Note: the PDK is modified. The flow below ran on IHP SG13G2 with a modified .lib file, in which the cells' delays, pin capacitances and power were randomly rescaled. The results are therefore not those of the original IHP SG13G2. The other PDK files (.lef, .gds, wire RC) are unchanged.

===== src/rtl/sqrt_au_sequencer_if.sv =====
// sqrt_au_sequencer_if: groups the start/done request side and the shared
// abs/min/max unit (AU) side of the sqrt_au_sequencer.
//
// Handshake: the requester raises start with a/b valid. It is taken only
// while busy is low, and a and b are captured on that same clock edge. busy
// stays high until the request completes. done is a one-cycle pulse, and
// result is valid from that cycle until the next done or a reset. A start
// seen while busy is dropped and is not queued. The AU side has no
// handshake: au_out always reflects the au_a/au_b/au_sel values driven in
// the previous cycle.
interface sqrt_au_sequencer_if #(
   parameter int WIDTH = 8
);
   logic             start;
   logic [WIDTH-1:0] a;
   logic [WIDTH-1:0] b;
   logic             busy;
   logic             done;
   logic [WIDTH-1:0] result;
   logic [WIDTH-1:0] au_a;
   logic [WIDTH-1:0] au_b;
   logic [1:0]       au_sel;
   logic [WIDTH-1:0] au_out;
   logic [2:0]       dbg_state;

   // Environment side: square-root top level plus the AU datapath
   modport master (
      output start, a, b, au_out,
      input  busy, done, result, au_a, au_b, au_sel, dbg_state
   );

   // Sequencer side
   modport slave (
      input  start, a, b, au_out,
      output busy, done, result, au_a, au_b, au_sel, dbg_state
   );
endinterface


===== src/rtl/sqrt_au_sequencer.sv =====
// sqrt_au_sequencer: computes sqrt(a^2+b^2) ~= max(x - x/8 + y/2, x), where
// x = max(|a|,|b|) and y = min(|a|,|b|). The absolute values, the max and
// the min are computed on a shared one-cycle-latency abs/min/max unit. The
// shift, the add/subtract and the final compare are done locally.
// Optional build macro: SQRT_AU_FORWARD_EN. It removes the WAIT state by
// forwarding au_out straight into au_b during MAX.
module sqrt_au_sequencer #(
   parameter int WIDTH = 8
) (
   input logic                clk,
   input logic                rst,
   sqrt_au_sequencer_if.slave bus
);

   // Only WIDTH=8 is supported; any other value fails elaboration
   if (WIDTH != 8) begin : g_width_check
      $error("sqrt_au_sequencer supports only WIDTH=8");
   end

   localparam logic [WIDTH-1:0] MIN_NEG       = {1'b1, {(WIDTH-1){1'b0}}};
   localparam logic [WIDTH-1:0] MIN_NEG_CLAMP = {1'b1, {(WIDTH-2){1'b0}}, 1'b1};

   localparam logic [1:0] SEL_ABS = 2'b00;
   localparam logic [1:0] SEL_MIN = 2'b10;
   localparam logic [1:0] SEL_MAX = 2'b11;

   typedef enum logic [2:0] {
      S_IDLE  = 3'd0,
      S_ABS_A = 3'd1,
      S_ABS_B = 3'd2,
      S_WAIT  = 3'd3,
      S_MAX   = 3'd4,
      S_MIN   = 3'd5,
      S_CALC  = 3'd6,
      S_DONE  = 3'd7
   } state_t;

   state_t           state_q, state_d;
   logic [WIDTH-1:0] ra_q, ra_d;
   logic [WIDTH-1:0] rb_q, rb_d;
   logic [WIDTH-1:0] ma_q, ma_d;
   logic [WIDTH-1:0] mb_q, mb_d;
   logic [WIDTH-1:0] x_q, x_d;
   logic [WIDTH-1:0] result_q, result_d;

   logic [WIDTH-1:0] au_a_c;
   logic [WIDTH-1:0] au_b_c;
   logic [1:0]       au_sel_c;
   logic [WIDTH:0]   t4;

   // Clamping -128 to -127 keeps every magnitude within the positive
   // signed range, so the AU's signed min/max compares stay correct.
   function automatic logic [WIDTH-1:0] clamp_op(input logic [WIDTH-1:0] v);
      return (v == MIN_NEG) ? MIN_NEG_CLAMP : v;
   endfunction

   // Next-state logic, AU operand/opcode decode and datapath updates
   always_comb begin
      state_d  = state_q;
      ra_d     = ra_q;
      rb_d     = rb_q;
      ma_d     = ma_q;
      mb_d     = mb_q;
      x_d      = x_q;
      result_d = result_q;
      au_a_c   = '0;
      au_b_c   = '0;
      au_sel_c = SEL_ABS;
      t4       = '0;

      case (state_q)
         S_IDLE: begin
            if (bus.start) begin
               ra_d    = clamp_op(bus.a);
               rb_d    = clamp_op(bus.b);
               state_d = S_ABS_A;
            end
         end
         S_ABS_A: begin
            au_b_c  = ra_q;
            state_d = S_ABS_B;
         end
         S_ABS_B: begin
            au_b_c  = rb_q;
            ma_d    = bus.au_out;
`ifdef SQRT_AU_FORWARD_EN
            state_d = S_MAX;
`else
            state_d = S_WAIT;
`endif
         end
`ifndef SQRT_AU_FORWARD_EN
         S_WAIT: begin
            // AU stays idle while |b| drains out of its pipeline
            mb_d    = bus.au_out;
            state_d = S_MAX;
         end
`endif
         S_MAX: begin
            au_a_c   = ma_q;
            au_sel_c = SEL_MAX;
`ifdef SQRT_AU_FORWARD_EN
            // |b| is arriving on au_out right now: bypass it and keep a copy for MIN
            au_b_c   = bus.au_out;
            mb_d     = bus.au_out;
`else
            au_b_c   = mb_q;
`endif
            state_d  = S_MIN;
         end
         S_MIN: begin
            au_a_c   = ma_q;
            au_b_c   = mb_q;
            au_sel_c = SEL_MIN;
            x_d      = bus.au_out;
            state_d  = S_CALC;
         end
         S_CALC: begin
            // au_out holds y = min(|a|,|b|) here; 9-bit sum peaks at 175
            t4 = {1'b0, x_q} - {1'b0, (x_q >> 3)} + {1'b0, (bus.au_out >> 1)};
            result_d = (t4 >= {1'b0, x_q}) ? t4[WIDTH-1:0] : x_q;
            state_d  = S_DONE;
         end
         S_DONE: begin
            state_d = S_IDLE;
         end
         default: begin
            state_d = S_IDLE;
         end
      endcase
   end

   // State and datapath registers with asynchronous reset
   always_ff @(posedge clk or posedge rst) begin
      if (rst) begin
         state_q  <= S_IDLE;
         ra_q     <= '0;
         rb_q     <= '0;
         ma_q     <= '0;
         mb_q     <= '0;
         x_q      <= '0;
         result_q <= '0;
      end else begin
         state_q  <= state_d;
         ra_q     <= ra_d;
         rb_q     <= rb_d;
         ma_q     <= ma_d;
         mb_q     <= mb_d;
         x_q      <= x_d;
         result_q <= result_d;
      end
   end

   assign bus.busy      = (state_q != S_IDLE);
   assign bus.done      = (state_q == S_DONE);
   assign bus.result    = result_q;
   assign bus.au_a      = au_a_c;
   assign bus.au_b      = au_b_c;
   assign bus.au_sel    = au_sel_c;
   assign bus.dbg_state = state_q;

endmodule


===== src/flat_wrapper.sv =====
// flat-port wrapper written by rule: the top's interface ports become plain ports
module sqrt_au_sequencer_flat 
#(
   parameter int WIDTH = 8
)
  (clk, rst, bus_start, bus_a, bus_b, bus_au_out, bus_busy, bus_done, bus_result, bus_au_a, bus_au_b, bus_au_sel, bus_dbg_state);
  sqrt_au_sequencer_if #(.WIDTH(WIDTH)) bus_i ();
  input logic clk;
  input logic rst;
  input wire logic [$bits(bus_i.start)-1:0] bus_start;
  input wire logic [$bits(bus_i.a)-1:0] bus_a;
  input wire logic [$bits(bus_i.b)-1:0] bus_b;
  input wire logic [$bits(bus_i.au_out)-1:0] bus_au_out;
  output wire logic [$bits(bus_i.busy)-1:0] bus_busy;
  output wire logic [$bits(bus_i.done)-1:0] bus_done;
  output wire logic [$bits(bus_i.result)-1:0] bus_result;
  output wire logic [$bits(bus_i.au_a)-1:0] bus_au_a;
  output wire logic [$bits(bus_i.au_b)-1:0] bus_au_b;
  output wire logic [$bits(bus_i.au_sel)-1:0] bus_au_sel;
  output wire logic [$bits(bus_i.dbg_state)-1:0] bus_dbg_state;
  assign bus_i.start = bus_start;
  assign bus_i.a = bus_a;
  assign bus_i.b = bus_b;
  assign bus_i.au_out = bus_au_out;
  assign bus_busy = bus_i.busy;
  assign bus_done = bus_i.done;
  assign bus_result = bus_i.result;
  assign bus_au_a = bus_i.au_a;
  assign bus_au_b = bus_i.au_b;
  assign bus_au_sel = bus_i.au_sel;
  assign bus_dbg_state = bus_i.dbg_state;
  sqrt_au_sequencer #(.WIDTH(WIDTH)) u_core (.clk(clk), .rst(rst), .bus(bus_i));
endmodule

===== config.mk =====
export PLATFORM = ihp-sg13g2
export DESIGN_NAME = sqrt_au_sequencer_flat
export DESIGN_NICKNAME = d
export VERILOG_FILES = /design/src/rtl/sqrt_au_sequencer_if.sv /design/src/rtl/sqrt_au_sequencer.sv /design/src/flat_wrapper.sv
export SDC_FILE = /design/constraint.sdc
export NUM_CORES = 1
export LEC_CHECK = 0
export BUFFER_PORTS_ARGS = -buffer_cell sg13g2_buf_2
export CAP_MARGIN = 25
export CORE_MARGIN = 20
export CORE_UTILIZATION = 50
export DETAILED_ROUTE_END_ITERATION = 16
export GPL_ROUTABILITY_DRIVEN = 1
export LIB_FILES = /design/modified/sg13g2_stdcell_typ_1p20V_25C.lib
export PLACE_DENSITY_LB_ADDON = 0.2
export SYNTH_ARGS = -nofsm -noshare
export SYNTH_HDL_FRONTEND = slang
export SYNTH_SLANG_ARGS = --single-unit

===== constraint.sdc =====
create_clock -name clk -period 1.8 [get_ports clk]
set_clock_uncertainty 0.05 [all_clocks]
set_input_delay 0.36 -clock clk [delete_from_list [all_inputs] [get_ports clk]]
set_output_delay 0.36 -clock clk [all_outputs]
set_load 0.1 [all_outputs]

===== ihp-sg13g2_excerpts/config.mk =====
# Excerpt of ihp-sg13g2/config.mk
# The design's config.mk overrides what is set with ?=.
export DONT_USE_CELLS += \
sg13g2_lgcp_1 \
sg13g2_sighold \
sg13g2_slgcp_1 \
sg13g2_dfrbp_2
export IO_PLACER_V ?= Metal2
export IO_PLACER_H ?= Metal3
export MIN_ROUTING_LAYER    ?= Metal2
export MAX_ROUTING_LAYER    ?= Metal5

===== ihp-sg13g2_excerpts/tech.lef =====
# Excerpt of ihp-sg13g2/lef/sg13g2_tech.lef
LAYER Metal1
  TYPE ROUTING ;
  DIRECTION HORIZONTAL ;
  PITCH 0.42 ;
  WIDTH 0.16 ;
END Metal1
LAYER Metal2
  TYPE ROUTING ;
  DIRECTION VERTICAL ;
  PITCH 0.48 ;
  WIDTH 0.20 ;
END Metal2
LAYER Metal3
  TYPE ROUTING ;
  DIRECTION HORIZONTAL ;
  PITCH 0.42 ;
  WIDTH 0.20 ;
END Metal3
LAYER Metal4
  TYPE ROUTING ;
  DIRECTION VERTICAL ;
  PITCH 0.48 ;
  WIDTH 0.20 ;
END Metal4
LAYER Metal5
  TYPE ROUTING ;
  DIRECTION HORIZONTAL ;
  PITCH 0.42 ;
  WIDTH 0.20 ;
END Metal5
# Excerpt of ihp-sg13g2/lef/sg13g2_stdcell.lef
SITE CoreSite
  CLASS CORE ;
  SIZE 0.48 BY 3.78 ;
END CoreSite

===== ihp-sg13g2_excerpts/setRC.tcl =====
# Excerpt of ihp-sg13g2/setRC.tcl
# kohm/um and pF/um, for estimates until the routed wires are extracted.
set_layer_rc -layer Metal2 -resistance 2.53519E-03 -capacitance 1.69121E-04
set_layer_rc -layer Metal3 -resistance 1.54329E-03 -capacitance 1.82832E-04
set_layer_rc -layer Metal4 -resistance 6.31424E-04 -capacitance 1.66454E-04
set_layer_rc -layer Metal5 -resistance 6.84051E-04 -capacitance 8.57431E-05
set_wire_rc -signal -resistance 2.07259E-03 -capacitance 1.73072E-04
set_wire_rc -clock -resistance 2.48603E-03 -capacitance 1.44812E-04

===== ihp-sg13g2_excerpts/modified/cells.lib =====
/* Modified .lib (not the original IHP SG13G2 values) */
/* Excerpt of the modified library that the flow read. It holds, for a selection of cell families,
   the type with the most total area after synthesis of run 1. It also covers part of the worst
   setup path after synthesis of run 1. Delay tables are given for some arcs of that path, cut to
   the rows and columns near its slews and loads. Of an arc's conditions, only those that set its
   delay on the path are kept. Further tables are examples, with their first few index points only.
   Everything else is left out. */
/* /design/modified/sg13g2_stdcell_typ_1p20V_25C.lib (modified) */
library (sg13g2_stdcell_typ_1p20V_25C) {
  delay_model : table_lookup;
  capacitive_load_unit (1,pf);
  leakage_power_unit : "1pW";
  time_unit : "1ns";
  voltage_unit : "1V";
  nom_voltage : 1.2;
  power_lut_template (POWER_7x7ds1) {
    variable_1 : input_transition_time;
    variable_2 : total_output_net_capacitance;
  }
  lu_table_template (TIMING_DELAY_7x7ds1) {
    variable_1 : input_net_transition;
    variable_2 : total_output_net_capacitance;
  }
  power_lut_template (passive_POWER_7x1ds1) {
    variable_1 : input_transition_time;
  }
  cell (sg13g2_a221oi_1) {
    area : 14.5152;
    cell_leakage_power : 262.041;
    pin (Y) {
      direction : "output";
      function : "!((A1*A2)+(B1*B2)+C1)";
    }
    pin (A1) {
      direction : "input";
      capacitance : 0.0025809;
    }
    pin (A2) {
      direction : "input";
      capacitance : 0.00261215;
    }
    pin (B1) {
      direction : "input";
      capacitance : 0.00254434;
    }
    pin (B2) {
      direction : "input";
      capacitance : 0.00262791;
    }
    pin (C1) {
      direction : "input";
      capacitance : 0.00248463;
    }
  }
  cell (sg13g2_a22oi_1) {
    area : 10.8486;
    pin (Y) {
      direction : "output";
      function : "!((A1*A2)+(B1*B2))";
      timing () {
        related_pin : "B2";
        timing_sense : negative_unate;
        timing_type : combinational;
        when : "(A1 * !A2)";
        cell_fall (TIMING_DELAY_7x7ds1) {
          index_1 ("0.174, 0.3294");
          index_2 ("0.001, 0.0234, 0.039");
          values ( \
            "0.0897563, 0.249898, 0.33317", \
            "0.113234, 0.318294, 0.41562" \
          );
        }
      }
    }
    pin (A1) {
      direction : "input";
      capacitance : 0.00270014;
    }
    pin (A2) {
      direction : "input";
      capacitance : 0.00269325;
    }
    pin (B1) {
      direction : "input";
      capacitance : 0.00264295;
    }
    pin (B2) {
      direction : "input";
      capacitance : 0.00262339;
    }
  }
  cell (sg13g2_and2_1) {
    area : 9.072;
    cell_leakage_power : 148.619;
    pin (X) {
      direction : "output";
      function : "(A*B)";
      timing () {
        related_pin : "A";
        timing_sense : positive_unate;
        timing_type : combinational;
        cell_rise (TIMING_DELAY_7x7ds1) {
          index_1 ("0.0186, 0.0966");
          index_2 ("0.001, 0.0234");
          values ( \
            "0.0682864, 0.139134", \
            "0.101442, 0.173292" \
          );
        }
      }
    }
    pin (A) {
      direction : "input";
      capacitance : 0.00246628;
    }
    pin (B) {
      direction : "input";
      capacitance : 0.00246004;
    }
  }
  cell (sg13g2_buf_1) {
    area : 7.2576;
    cell_leakage_power : 199.674;
    pin (X) {
      direction : "output";
      function : "A";
      timing () {
        related_pin : "A";
        timing_sense : positive_unate;
        timing_type : combinational;
        cell_rise (TIMING_DELAY_7x7ds1) {
          index_1 ("0.3294, 0.6408, 1.263");
          index_2 ("0.0234, 0.039");
          values ( \
            "0.145947, 0.177254", \
            "0.179286, 0.210324", \
            "0.226924, 0.257906" \
          );
        }
      }
    }
    pin (A) {
      direction : "input";
      capacitance : 0.00210495;
    }
  }
  cell (sg13g2_dfrbpq_1) {
    area : 48.9888;
    cell_leakage_power : 607.514;
    pin (Q) {
      direction : "output";
      function : "IQ";
      timing () {
        related_pin : "CLK";
        timing_sense : non_unate;
        timing_type : rising_edge;
        cell_rise (TIMING_DELAY_7x7ds1) {
          index_1 ("0.0186, 0.0966");
          index_2 ("0.039, 0.0648, 0.108, 0.18");
          values ( \
            "0.286062, 0.363681, 0.492787, 0.707898", \
            "0.327385, 0.404618, 0.533808, 0.749057" \
          );
        }
      }
    }
    pin (CLK) {
      direction : "input";
      capacitance : 0.00213265;
      internal_power () {
        rise_power (passive_POWER_7x1ds1) {
          index_1 ("0.0186, 0.0966");
          values ( \
            "0.00684902, 0.00660951" \
          );
        }
      }
    }
    pin (D) {
      direction : "input";
      capacitance : 0.00109311;
    }
    pin (RESET_B) {
      direction : "input";
      capacitance : 0.00391673;
    }
    ff (IQ,IQN) {
      clear : "RESET_B'";
      clocked_on : "CLK";
      next_state : "D";
    }
  }
  cell (sg13g2_inv_1) {
    area : 5.4432;
    cell_leakage_power : 100.805;
    pin (Y) {
      direction : "output";
      function : "!(A)";
      timing () {
        related_pin : "A";
        timing_sense : negative_unate;
        timing_type : combinational;
        cell_rise (TIMING_DELAY_7x7ds1) {
          index_1 ("0.0186, 0.0966");
          index_2 ("0.001, 0.0234");
          values ( \
            "0.0137783, 0.0568809", \
            "0.0266884, 0.0853439" \
          );
        }
      }
    }
    pin (A) {
      direction : "input";
      capacitance : 0.00229396;
    }
  }
  cell (sg13g2_mux2_1) {
    area : 18.144;
    cell_leakage_power : 347.338;
    pin (X) {
      direction : "output";
      function : "(!S*A0)+(S*A1)";
      timing () {
        related_pin : "A0";
        timing_sense : positive_unate;
        timing_type : combinational;
        cell_rise (TIMING_DELAY_7x7ds1) {
          index_1 ("0.0186, 0.0966");
          index_2 ("0.001, 0.0234, 0.039");
          values ( \
            "0.0707639, 0.134018, 0.173778", \
            "0.102573, 0.166126, 0.205972" \
          );
        }
      }
      internal_power () {
        related_pin : "S";
        rise_power (POWER_7x7ds1) {
          index_1 ("0.0186, 0.0966, 0.174");
          index_2 ("0.001, 0.0234");
          values ( \
            "0.00771525, 0.00803876", \
            "0.00763762, 0.00794472", \
            "0.0076111, 0.00785802" \
          );
        }
      }
    }
    pin (A0) {
      direction : "input";
      capacitance : 0.00244688;
    }
    pin (A1) {
      direction : "input";
      capacitance : 0.00253846;
    }
    pin (S) {
      direction : "input";
      capacitance : 0.00444427;
    }
  }
  cell (sg13g2_nand2_1) {
    area : 7.2576;
    cell_leakage_power : 76.3709;
    pin (Y) {
      direction : "output";
      function : "!(A*B)";
      timing () {
        related_pin : "A";
        timing_sense : negative_unate;
        timing_type : combinational;
        cell_rise (TIMING_DELAY_7x7ds1) {
          index_1 ("0.0186, 0.0966");
          index_2 ("0.001, 0.0234, 0.039");
          values ( \
            "0.0152211, 0.0581964, 0.0871643", \
            "0.0292828, 0.0867737, 0.116775" \
          );
        }
      }
    }
    pin (A) {
      direction : "input";
      capacitance : 0.00227988;
    }
    pin (B) {
      direction : "input";
      capacitance : 0.00235271;
    }
  }
  cell (sg13g2_nor2_1) {
    area : 7.2576;
    cell_leakage_power : 93.7036;
    pin (Y) {
      direction : "output";
      function : "!(A+B)";
    }
    pin (A) {
      direction : "input";
      capacitance : 0.00270621;
    }
    pin (B) {
      direction : "input";
      capacitance : 0.00259796;
    }
  }
  cell (sg13g2_nor2b_1) {
    area : 9.072;
    pin (Y) {
      direction : "output";
      function : "!(A+!B_N)";
      timing () {
        related_pin : "B_N";
        timing_sense : positive_unate;
        timing_type : combinational;
        cell_rise (TIMING_DELAY_7x7ds1) {
          index_1 ("0.0186, 0.0966, 0.174");
          index_2 ("0.001, 0.0234, 0.039");
          values ( \
            "0.0783608, 0.221487, 0.319363", \
            "0.114918, 0.258314, 0.356491", \
            "0.138418, 0.282011, 0.380153" \
          );
        }
      }
    }
    pin (A) {
      direction : "input";
      capacitance : 0.0026019;
    }
    pin (B_N) {
      direction : "input";
      capacitance : 0.00201668;
    }
  }
  cell (sg13g2_o21ai_1) {
    area : 9.072;
    cell_leakage_power : 176.03;
    pin (Y) {
      direction : "output";
      function : "!((A1+A2)*B1)";
      timing () {
        related_pin : "A2";
        timing_sense : negative_unate;
        timing_type : combinational;
        cell_rise (TIMING_DELAY_7x7ds1) {
          index_1 ("0.0186, 0.0966, 0.174");
          index_2 ("0.039, 0.0648, 0.108, 0.18");
          values ( \
            "0.401433, 0.621374, 0.988595, 1.60077", \
            "0.446048, 0.666135, 1.0342, 1.64631", \
            "0.489747, 0.709883, 1.07794, 1.69049" \
          );
        }
      }
      internal_power () {
        related_pin : "B1";
        rise_power (POWER_7x7ds1) {
          index_1 ("0.0186, 0.0966");
          index_2 ("0.001, 0.0234");
          values ( \
            "0.00105295, 0.00137225", \
            "0.00095759, 0.0012255" \
          );
        }
      }
    }
    pin (A1) {
      direction : "input";
      capacitance : 0.00343898;
    }
    pin (A2) {
      direction : "input";
      capacitance : 0.00340741;
    }
    pin (B1) {
      direction : "input";
      capacitance : 0.00327382;
    }
  }
  cell (sg13g2_or2_1) {
    area : 9.072;
    cell_leakage_power : 114.895;
    pin (X) {
      direction : "output";
      function : "(A+B)";
      timing () {
        related_pin : "A";
        timing_sense : positive_unate;
        timing_type : combinational;
        cell_rise (TIMING_DELAY_7x7ds1) {
          index_1 ("0.0186, 0.0966, 0.174");
          index_2 ("0.001, 0.0234, 0.039");
          values ( \
            "0.0445297, 0.0966494, 0.130961", \
            "0.073889, 0.126422, 0.160776", \
            "0.0928226, 0.146043, 0.180364" \
          );
        }
      }
    }
    pin (A) {
      direction : "input";
      capacitance : 0.00212313;
    }
    pin (B) {
      direction : "input";
      capacitance : 0.00197552;
    }
  }
  cell (sg13g2_xnor2_1) {
    area : 14.5152;
    cell_leakage_power : 210.348;
    pin (Y) {
      direction : "output";
      function : "!(A^B)";
      timing () {
        related_pin : "A";
        timing_sense : non_unate;
        timing_type : combinational;
        cell_rise (TIMING_DELAY_7x7ds1) {
          index_1 ("0.0186, 0.0966");
          index_2 ("0.001, 0.0234, 0.039");
          values ( \
            "0.0538521, 0.184551, 0.273584", \
            "0.0811184, 0.216397, 0.30579" \
          );
        }
      }
    }
    pin (A) {
      direction : "input";
      capacitance : 0.00612775;
    }
    pin (B) {
      direction : "input";
      capacitance : 0.00554626;
    }
  }
}

# results with the modified .lib
[After elaboration in Yosys (flattened, before gate mapping)]
Index checks and enable logic that the tools add are counted.
W data, S select, Z words.
Operators by class
  equal/unequal tests: 10
  reductions and logical operators: 4
  add/subtract/negate cells: 2
  muxes and demuxes: 8
  order comparisons: 1
Operators by type and width (count)
  $mux W8: 4
  $pmux W3 S8: 1
  $pmux W8 S3: 1
  $eq A8 B8 Y1 const B: 2
  $eq A3 B3 Y1 const B: 4
  $add A9 B7 Y9: 1
  $ge A9 B8 Y1: 1
  $sub A8 B5 Y9: 1
  $eq A3 B2 Y1 const B: 2
  $pmux W2 S2: 1
  $eq A3 B1 Y1 const B: 1
  $logic_not A3 Y1: 1
  $mux W3: 1
  $reduce_bool A3 Y1: 1
  $ne A2 B2 Y1 const B: 1
  $reduce_and A2 Y1: 1
  $reduce_or A2 Y1: 1
Word-level totals
  bits of input ports: 27
  word-level logic and storage cells: 32
  flip-flop bits (word level): 51

[Depth between registers and ports, before layout]
Gate-level depths: netlist of run 1.
  depth in word-level cells: 4
  mapped depth: 15

[Least setup slack after synthesis of run 1]
Ideal clock, no wire load.
  path kind: flip-flop to output port
  from: register u_core.state_q[0], in the netlist u_core.bus.dbg_state[0]
  to: output port bus_au_b[0]
  arrival time: 1950 ps
  path buffers: 1
  cell stages (with the launch flop): 5
  path slack: -560 ps
  cell sequence: dfrbpq_1 buf_1 nor2b_1 a22oi_1 o21ai_1
On the way
  cells in the longest elaborated chain, start to end: 3
  elaborated cells between the ends (all ways): 6
  classes of those cells: 4 x eq/ne; 1 x mux; 1 x reduce/logical
RTL lines
  start, declared: line sqrt_au_sequencer.sv:38  | state_t state_q, state_d;
  start signal, assigned: line sqrt_au_sequencer.sv:144  | state_q <= state_d;
  $eq A3 B3 Y1: line sqrt_au_sequencer.sv:71  | case (state_q)
  $reduce_or A2 Y1 (no line)
  $pmux W8 S3 (*): line sqrt_au_sequencer.sv:71
  end, declared: line flat_wrapper.sv:18  | output wire logic [$bits(bus_i.au_b)-1:0] bus_au_b;
Mark *: on every way between the ends. The rest lies on a longest branch, timed or not.

[Worst setup path after layout of run 1]
  from: register u_core.x_q[0]
  to: register u_core.result_q[1], in the netlist u_core.bus.result[1]
On the way
  cells in the longest elaborated chain, start to end: 4
RTL lines
  start, declared: line sqrt_au_sequencer.sv:43  | logic [WIDTH-1:0] x_q, x_d;
  start signal, assigned: line sqrt_au_sequencer.sv:141  | x_q <= '0;
  start signal, assigned: line sqrt_au_sequencer.sv:149  | x_q <= x_d;
  $sub A8 B5 Y9: line sqrt_au_sequencer.sv:120  | t4 = {1'b0, x_q} - {1'b0, (x_q >> 3)} + {1'b0, (bus.au_out >> 1)};
  $add A9 B7 Y9: line sqrt_au_sequencer.sv:120
  $ge A9 B8 Y1: line sqrt_au_sequencer.sv:121  | result_d = (t4 >= {1'b0, x_q}) ? t4[WIDTH-1:0] : x_q;
  $mux W8 (*): line sqrt_au_sequencer.sv:121
  end signal, assigned: line sqrt_au_sequencer.sv:150  | result_q <= result_d;
  end, declared: line sqrt_au_sequencer.sv:44  | logic [WIDTH-1:0] result_q, result_d;
Marks and branches as above.
A chain may end at the register's enable or synchronous reset.

[The excerpt's cells in the synthesized netlist of run 1]
Cells by type
  dfrbpq_1: count 51, area of all instances 2498.4 µm²
  mux2_1: count 35, area of all instances 635.0 µm²
  o21ai_1: count 38, area of all instances 344.7 µm²
  nand2_1: count 39, area of all instances 283.0 µm²
  xnor2_1: count 15, area of all instances 217.7 µm²
  a221oi_1: count 12, area of all instances 174.2 µm²
  nor2_1: count 20, area of all instances 145.2 µm²
  and2_1: count 15, area of all instances 136.1 µm²
  buf_1: count 18, area of all instances 130.6 µm²
  a22oi_1: count 8, area of all instances 86.8 µm²
  inv_1: count 15, area of all instances 81.6 µm²
  nor2b_1: count 7, area of all instances 63.5 µm²
  or2_1: count 4, area of all instances 36.3 µm²
  types not in the excerpt (22): count 88, area of all instances 988.8 µm²
  total: count 365, area of all instances 5822.1 µm²

[Cell delays on the worst setup path before layout of run 1]
Ideal clock, no wire load.
Launch
  path kind: flip-flop to output port
  clock arrival at the launching flip-flop: 0.0000 ns
Arcs
  dfrbpq_1: pins CLK->Q, edges rise->rise, input slew 0.0000 ns, fanout 2, output load 0.1021 pF, cell delay 0.4655 ns, output arrival 0.4655 ns
  buf_1: pins A->X, edges rise->rise, input slew 0.4522 ns, fanout 9, output load 0.0260 pF, cell delay 0.1643 ns, output arrival 0.6298 ns
  nor2b_1: pins B_N->Y, edges rise->rise, input slew 0.0848 ns, fanout 8, output load 0.0214 pF, cell delay 0.2402 ns, output arrival 0.8699 ns
  a22oi_1: pins B2->Y, edges rise->fall, input slew 0.2108 ns, fanout 1, output load 0.0032 pF, cell delay 0.1122 ns, output arrival 0.9821 ns
  o21ai_1: pins A2->Y, edges fall->rise, input slew 0.1002 ns, fanout 1, output load 0.1000 pF, cell delay 0.9681 ns, output arrival 1.9502 ns
End of the path
  arrival time: 1.9502 ns
  required time: 1.3900 ns
  path slack: -0.5602 ns

# results with the modified .lib
==> metrics.md, run 1 <==
| Metric | Value |
|---|---|
| Clock tree from TritonCTS | `done` |
| Average footprint of a synthesized cell | `16.0 um2` |
| Required time reported for the critical path endpoint | `1750 ps` |
| Wire length of the first global-routing pass | `20100 um` |
| Cell Area, Placed | `6780 um2` |
| Post-synthesis cell type with the largest combined area | `dfrbpq_1` |
| Net count after synthesis | `392` |
| Initial Util | `53.1%` |
| Violations in the final reports | `negative setup slack` |
| Last weighted congestion value of the routability-driven placer | `0.500` |
| Initial antenna violation count | `0` |
| Critical path fanouts, max | `4` |
| Reg-to-reg setup timing slack | `-230 ps` |
| Via count of the first global-routing pass | `3149` |
| Max capacitance violation total | `0` |
| Top cell type's share of synthesized area | `42.9%` |
| Max Clock Freq | `492 MHz` |
| Area growth from synthesis to final layout | `24.0%` |
| Iteration-0 DRC Markers | `166` |
| Category of the worst setup path capture point | `flop` |
| Largest cells by area after synthesis | `dfrbpq_1 (43%), mux2_1 (11%), o21ai_1 (5.9%), nand2_1 (4.9%), xnor2_1 (3.7%)` |
| Number of port buffers | `57` |
| Grt ovf | `0` |
| Synth Register Bits | `51` |
| Result of the run | `finished, violations left` |
| Post-detail-place hpwl | `9920 um` |
| Antenna-violating nets left | `0` |
| Slew HR | `79.4%` |
| Pins Over Slew Limit | `0` |
| Total die area | `21900 um2` |
| Number of remaining DRC errors | `0` |
| Post-Place Setup Slack | `-250 ps` |
| YS warnings | `1` |
| Clock tree sinks | `51` |
| Routed length per placed instance | `24.3 um` |
| Total wirelength of the detailed-routed design | `12600 um` |
| Ant diodes | `0` |
| Static power due to leakage | `0.375 uW` |
| Largest stage delay on the critical path | `210 ps` |
| CP Data Arrival Time | `1980 ps` |
| Area of the placeable core | `11000 um2` |
| Maximum clock path buffer count | `2` |
| Worst R2R Path Depth | `15` |
| Total track usage | `8.03%` |
| Final-report hold violation count | `0` |
| Slowest stage cell, crit path | `dfrbpq_2` |
| Part of the cycle the worst path needs | `113%` |
| Slew of the pin with the lowest slew margin | `517 ps` |
| Insertion delay to the later sink of the worst-skew pair | `160 ps` |
| Primary flip-flop cell chosen by synthesis mapping | `dfrbpq_1` |
| Die X-Extent | `148 um` |
| Peak ir drop on the vdd network | `7.77 mV` |
| Clock slew at reported path FFs | `30 ps` |
| Routed via count divided by cell count | `5.92` |
| Cts-stage hold buffer count | `0` |
| Post-synthesis instance area | `5820 um2` |
| Clock buffers created by TritonCTS | `9` |
| Portion of the post-synthesis area used by sequential elements | `42.9%` |
| Overall power | `6190 uW` |
| Fill cell total of the finished layout | `567` |
| Power density over cell area | `858 nW/um2` |
| Total number of H-tree levels | `3` |
| Final net count | `544` |
| Maximum number of pins on one net before global-route repair | `9` |
| Startpoint kind of the worst setup timing path | `flop` |
| Tapcells | `0` |
| Buf+Inv Stages, Crit Path | `4` |
| Hold path depth | `2` |
| Setup violations, final | `8` |
| Library cell appearing most often on the critical path | `buf_2` |
| Number of search-and-repair iterations in the first detailed-routing pass | `4` |
| Reg-to-Reg Start | `u_core.x_q[0]$_DFFE_PP0P_` |
| Pins over their fanout limit | `0` |
| Cell-by-cell trace of the critical path | `nor2b_2 > a21o_1 > a221oi_1 > buf_2 > nand2b_1 > nand4_1 > buf_1 > nor2_2 > xnor2_1 > buf_2 > mux2_2 > o21ai_1 > nor4_2 > buf_2 > a221oi_1` |
| Largest delay contributor family on the critical path | `compound AO/OA/AOI/OAI gates` |
| Cell count after synthesis | `365` |
| Number of distinct standard cells referenced by the synthesized netlist | `35` |
| Number of vias in the routed layout | `3078` |
| Post-route design area | `7220 um2` |
| Shortest period the worst path allows | `2030 ps` |
| Number of ports placed on the die boundary | `58` |
| Die extent in y | `148 um` |
| Hold Path Class | `reg2reg` |
| Hold worst-path end | `u_core.ra_q[0]$_DFFE_PP0P_` |
| Classification of the worst setup path | `reg2reg` |
| Startpoint of the lowest-slack hold path | `u_core.ra_q[0]$_DFFE_PP0P_` |
| Fraction of layout instances using a drive strength above 1 | `21.5%` |
| Post-route worst setup slack | `-234 ps` |
| Buffer cell driving the clock tree root | `buf_4` |
| FP Rows | `27` |
| Endpoint of the worst-slack reg-to-reg timing path | `u_core.bus.result[1]$_DFFE_PP0P_` |
| RSZ-0062 raised after global routing | `true` |
synthesized netlist by cell type (2+ instances only):
cell type and instances:
nand2b_1 8, nand3b_1 7, a221oi_1 12, and2_1 15
buf_1 18, xor2_1 2, xnor2_1 15, inv_1 15
buf_8 3, or3_1 2, a21oi_1 17, a22oi_1 8
or2_1 4, a21o_1 3, nand3_1 11, dfrbpq_1 51
nand2b_2 2, buf_2 2, nand2_1 39, mux2_1 35
nand4_1 4, nor2_1 20, and3_1 5, nor4_1 2
o21ai_1 38, nor2b_1 7, nor2b_2 2, nor3_1 11
how the worst max path moves through the flow:
stage,depth (start not counted),from,endpoint,slack [ps]
detailed placement,13,bus_au_out[2],u_core.bus.result[3]$_DFFE_PP0P_,-250
CTS,15,u_core.x_q[0]$_DFFE_PP0P_,u_core.bus.result[4]$_DFFE_PP0P_,-170
global placement,13,bus_au_out[2],u_core.bus.result[5]$_DFFE_PP0P_,-210
finish,15,u_core.x_q[0]$_DFFE_PP0P_,u_core.bus.result[1]$_DFFE_PP0P_,-230
floorplan,4,u_core.bus.dbg_state[0]$_DFFE_PP0P_,bus_au_b[0],-270
global route,15,u_core.x_q[0]$_DFFE_PP0P_,u_core.bus.result[5]$_DFFE_PP0P_,-390
area by class of cell:
cell class	instances	area, um2	share of cell area (%)
Inverter	15	81.6	1.13
Timing Repair Buffer	165	1400	19.3
Multi-Input combinational cell	275	3080	42.6
Clock inverter	5	27.2	0.377
Clock buffer	9	131	1.81
Sequential cell	51	2510	34.7
power breakdown:
part	total, uW	internal (uW)	switching, uW
clock	323	106	217
combinational	4210	1330	2870
sequential	1660	1450	212
cell families (layout without fill, tap and decap cells):
logic type / after synthesis / after routing / synth area share (%)
muxes: 36 / 36 / 11.3
and+or+nand+nor: 144 / 144 / 22.5
buffers and inverters: 39 / 194 / 5.42
AOI/OAI and AO/OA: 78 / 78 / 13.7
DFF: 51 / 51 / 42.9
xor gates and xnor gates: 17 / 17 / 4.24
worst reg2reg max path, delay by kind of cell (launching register included):
kind,cells,stage delay [ps]
AO/OA/AOI/OAI,4,640
AND/OR/NAND/NOR,5,400
buffers and inverters,4,310
flip-flops,1,210
multiplexers,1,170
XOR/XNOR,1,110
sequential cells by signal, summed over array words and instances, names as in the netlist:
| register | cells |
|---|---|
| u_core.bus.dbg_state | 3 |
| u_core.bus.result | 8 |
| u_core.ma_q | 8 |
| u_core.mb_q | 8 |
| u_core.ra_q | 8 |
| u_core.rb_q | 8 |
| u_core.x_q | 8 |
per-stage QoR:
stage	setup TNS (ps)	std cells	util, %	hold WS, ps
after global routing	-2580	520	65.8	251
final	-1370	520	65.8	240
after CTS	-1060	515	64.6	242
after detailed placement	-1720	484	61.8	230
after global placement	-1410	484	61.8	228
after floorplan	-2430	365	-	219
placed cells by master, fill, tap and decap left out, types with 8 or more instances in the layout:
cell | synthesis | final
a21oi_1 | 17 | 16
a221oi_1 | 12 | 12
a22oi_1 | 8 | 8
and2_1 | 15 | 15
buf_1 | 18 | 88
buf_2 | 2 | 73
buf_4 | 1 | 9
dfrbpq_1 | 51 | 46
inv_1 | 15 | 20
mux2_1 | 35 | 34
nand2_1 | 39 | 37
nand3_1 | 11 | 11
nor2_1 | 20 | 19
o21ai_1 | 38 | 38
xnor2_1 | 15 | 15
routing by layer:
layer	vias up	global-route usage, %	wire, um
Metal3	66	12.4	5380
Metal5	-	0	0
Metal4	0	0.150	441
Metal1	1624	-	-
Metal2	1388	20.6	6790
repair_timing:
action,CTS,global route
gates resized for setup,7,17
setup buffers,19,7
cloned,0,0
hold endpoints to repair,0,0
endpoints found under the setup margin,8,8
pin swaps,23,17
Power figures use the tool's default switching activity.
==> inputs of run 2 (changes only) <==
- RECOVER_POWER: not set -> 25
# results with the modified .lib
==> metrics.md, run 2 (synthesis results as in run 1) <==
| Metric | Value |
|---|---|
| Via count of the first global-routing pass | `3149 (unchanged)` |
| Fraction of layout instances using a drive strength above 1 | `21.2% (-0.38 points)` |
| Routed via count divided by cell count | `5.93 (+0.16%)` |
| Total track usage | `8.03% (unchanged)` |
| Reg-to-Reg Start | `u_core.x_q[0]$_DFFE_PP0P_` |
| Maximum number of pins on one net before global-route repair | `9 (unchanged)` |
| Clock tree from TritonCTS | `done` |
| Grt ovf | `0 (unchanged)` |
| Slew HR | `79.3% (about the same)` |
| Shortest period the worst path allows | `2030 ps (+0.127 ps)` |
| Buffer cell driving the clock tree root | `buf_4` |
| Final net count | `544 (unchanged)` |
| Insertion delay to the later sink of the worst-skew pair | `160 ps (about the same)` |
| Total number of H-tree levels | `3 (unchanged)` |
| Number of port buffers | `57 (unchanged)` |
| RSZ-0062 raised after global routing | `true` |
| Maximum clock path buffer count | `2 (unchanged)` |
| Endpoint of the worst-slack reg-to-reg timing path | `u_core.bus.result[1]$_DFFE_PP0P_` |
| Total die area | `21900 um2 (unchanged)` |
| Core utilization of the finished layout | `65.7% (about the same)` |
| Initial Util | `53.1% (unchanged)` |
| Hold worst-path end | `u_core.ra_q[0]$_DFFE_PP0P_` |
| Number of search-and-repair iterations in the first detailed-routing pass | `4 (unchanged)` |
| Library cell appearing most often on the critical path | `buf_2` |
| Routed length per placed instance | `24.2 um (about the same)` |
| Post-Place Setup Slack | `-250 ps (unchanged)` |
| Clock slew at reported path FFs | `30 ps (about the same)` |
| Number of remaining DRC errors | `0 (unchanged)` |
| Routed Metal2 length | `6790 um (about the same)` |
| Static power due to leakage | `0.375 uW (about the same)` |
| Max capacitance violation total | `0 (unchanged)` |
| Critical path fanouts, max | `4 (unchanged)` |
| Category of the worst setup path capture point | `flop` |
| Slew of the pin with the lowest slew margin | `518 ps (+1.20 ps)` |
| Most frequent cells in the layout | `buf_1 (89), buf_2 (72), dfrbpq_1 (47), o21ai_1 (38), nand2_1 (37)` |
| Final-report hold violation count | `0 (unchanged)` |
| Fill cell total of the finished layout | `569 (+0.35%)` |
| Result of the run | `finished, violations left` |
| Hold path depth | `2 (unchanged)` |
| Required time reported for the critical path endpoint | `1750 ps (about the same)` |
| FP Rows | `27 (unchanged)` |
| Largest stage delay on the critical path | `210 ps (about the same)` |
| Metal3 routed wirelength | `5350 um (-0.48%)` |
| Metal4 WL post-DR | `460 um (+4.3%)` |
| Classification of the worst setup path | `reg2reg` |
| Highest metal layer with signal wires | `Metal4` |
| Cell-by-cell trace of the critical path | `nor2b_2 > a21o_1 > a221oi_1 > buf_2 > nand2b_1 > nand4_1 > buf_1 > nor2_2 > xnor2_1 > buf_2 > mux2_2 > o21ai_1 > nor4_2 > buf_2 > a221oi_1` |
| Pins over their fanout limit | `0 (unchanged)` |
| Slowest stage cell, crit path | `dfrbpq_2` |
| Die extent in y | `148 um (unchanged)` |
| Part of the cycle the worst path needs | `113% (about the same)` |
| Setup violations, final | `8 (unchanged)` |
| Startpoint of the lowest-slack hold path | `u_core.ra_q[0]$_DFFE_PP0P_` |
| Max Clock Freq | `492 MHz (about the same)` |
| Number of vias in the routed layout | `3083 (+0.16%)` |
| Startpoint kind of the worst setup timing path | `flop` |
| Most common library cell in the layout ignoring fill and taps | `buf_1` |
| Reg-to-reg setup timing slack | `-230 ps (about the same)` |
| Die X-Extent | `148 um (unchanged)` |
| Wire length of the first global-routing pass | `20100 um (unchanged)` |
| Power density over cell area | `858 nW/um2 (about the same)` |
| Area growth from synthesis to final layout | `23.9% (about the same)` |
| Total wirelength of the detailed-routed design | `12600 um (about the same)` |
| Antenna-violating nets left | `0 (unchanged)` |
| Last weighted congestion value of the routability-driven placer | `0.500 (unchanged)` |
| Number of ports placed on the die boundary | `58 (unchanged)` |
| Violations in the final reports | `negative setup slack` |
| CP Data Arrival Time | `1980 ps (about the same)` |
| Ant diodes | `0 (unchanged)` |
| Pins Over Slew Limit | `0 (unchanged)` |
| Clock tree sinks | `51 (unchanged)` |
| Iteration-0 DRC Markers | `174 (+4.8%)` |
| Worst R2R Path Depth | `15 (unchanged)` |
| Post-route worst setup slack | `-234 ps (-0.127 ps)` |
| Initial antenna violation count | `0 (unchanged)` |
| Area of the placeable core | `11000 um2 (unchanged)` |
| Hold Path Class | `reg2reg` |
| Post-detail-place hpwl | `9920 um (unchanged)` |
| Clock buffers created by TritonCTS | `9 (unchanged)` |
| Peak ir drop on the vdd network | `7.78 mV (about the same)` |
| Tapcells | `0 (unchanged)` |
[run 2: cell types whose count changed in the layout (fill, tap and decap cells not counted)]
cell      delta
dfrbpq_1     +1
buf_2        -1
dfrbpq_2     -1
buf_1        +1
[run 2: worst max path at each step]
stage          slack (ps)  depth (start not counted)                          endpoint                           startpoint
6_report             -230                         15  u_core.bus.result[1]$_DFFE_PP0P_            u_core.x_q[0]$_DFFE_PP0P_
5_1_grt              -390                         15  u_core.bus.result[5]$_DFFE_PP0P_            u_core.x_q[0]$_DFFE_PP0P_
4_1_cts              -170                         15  u_core.bus.result[4]$_DFFE_PP0P_            u_core.x_q[0]$_DFFE_PP0P_
3_5_place_dp         -250                         13  u_core.bus.result[3]$_DFFE_PP0P_                        bus_au_out[2]
3_3_place_gp         -210                         13  u_core.bus.result[5]$_DFFE_PP0P_                        bus_au_out[2]
2_1_floorplan        -270                          4                       bus_au_b[0]  u_core.bus.dbg_state[0]$_DFFE_PP0P_
[run 2: power by group]
group | internal (uW) | switching, uW
registers | 1450 | 211
logic | 1330 | 2870
clock network | 106 | 218
[run 2: through the flow]
stage	total power, uW	instance area, um2	cells	setup TNS, ps	hold slack, ps
2_1_floorplan	4520	5880	365	-2430	219
3_3_place_gp	5380	6780	484	-1410	228
3_5_place_dp	5480	6780	484	-1720	230
4_1_cts	5960	7090	515	-1060	242
5_1_grt	6670	7210	520	-2580	251
6_report	6190	7210	520	-1370	240
[run 2: repair_timing]
action | in CTS | in global routing
setup buffers | 19 | 7
hold buffers | 0 | 0
pin swaps | 23 | 17
setup endpoints to repair | 8 | 8
resized for setup | 7 | 17
cloned | 0 | 0
[run 2: critical path: cells and delay by family, from the launching register on]
kind                      cells  cell delay (ps)
AOI/OAI and AO/OA             4              640
xor gates and xnor gates      1              110
and+or+nand+nor               5              400
muxes                         1              170
DFF                           1              210
buffers and inverters         4              310
[run 2: metal layers]
metal | vias to the layer above | GRT usage, %
Metal5 | - | 0
Metal4 | 0 | 0.150
Metal3 | 76 | 12.4
Metal2 | 1383 | 20.6
Metal1 | 1624 | -
[run 2: layout make-up]
cell class	instances	area, um2	area share (%)
Sequential cell	51	2510	34.7
Inverter	15	81.6	1.13
Timing Repair Buffer	165	1390	19.3
Clock inverter	5	27.2	0.377
Clock buffer	9	131	1.81
Multi-Input combinational cell	275	3080	42.6
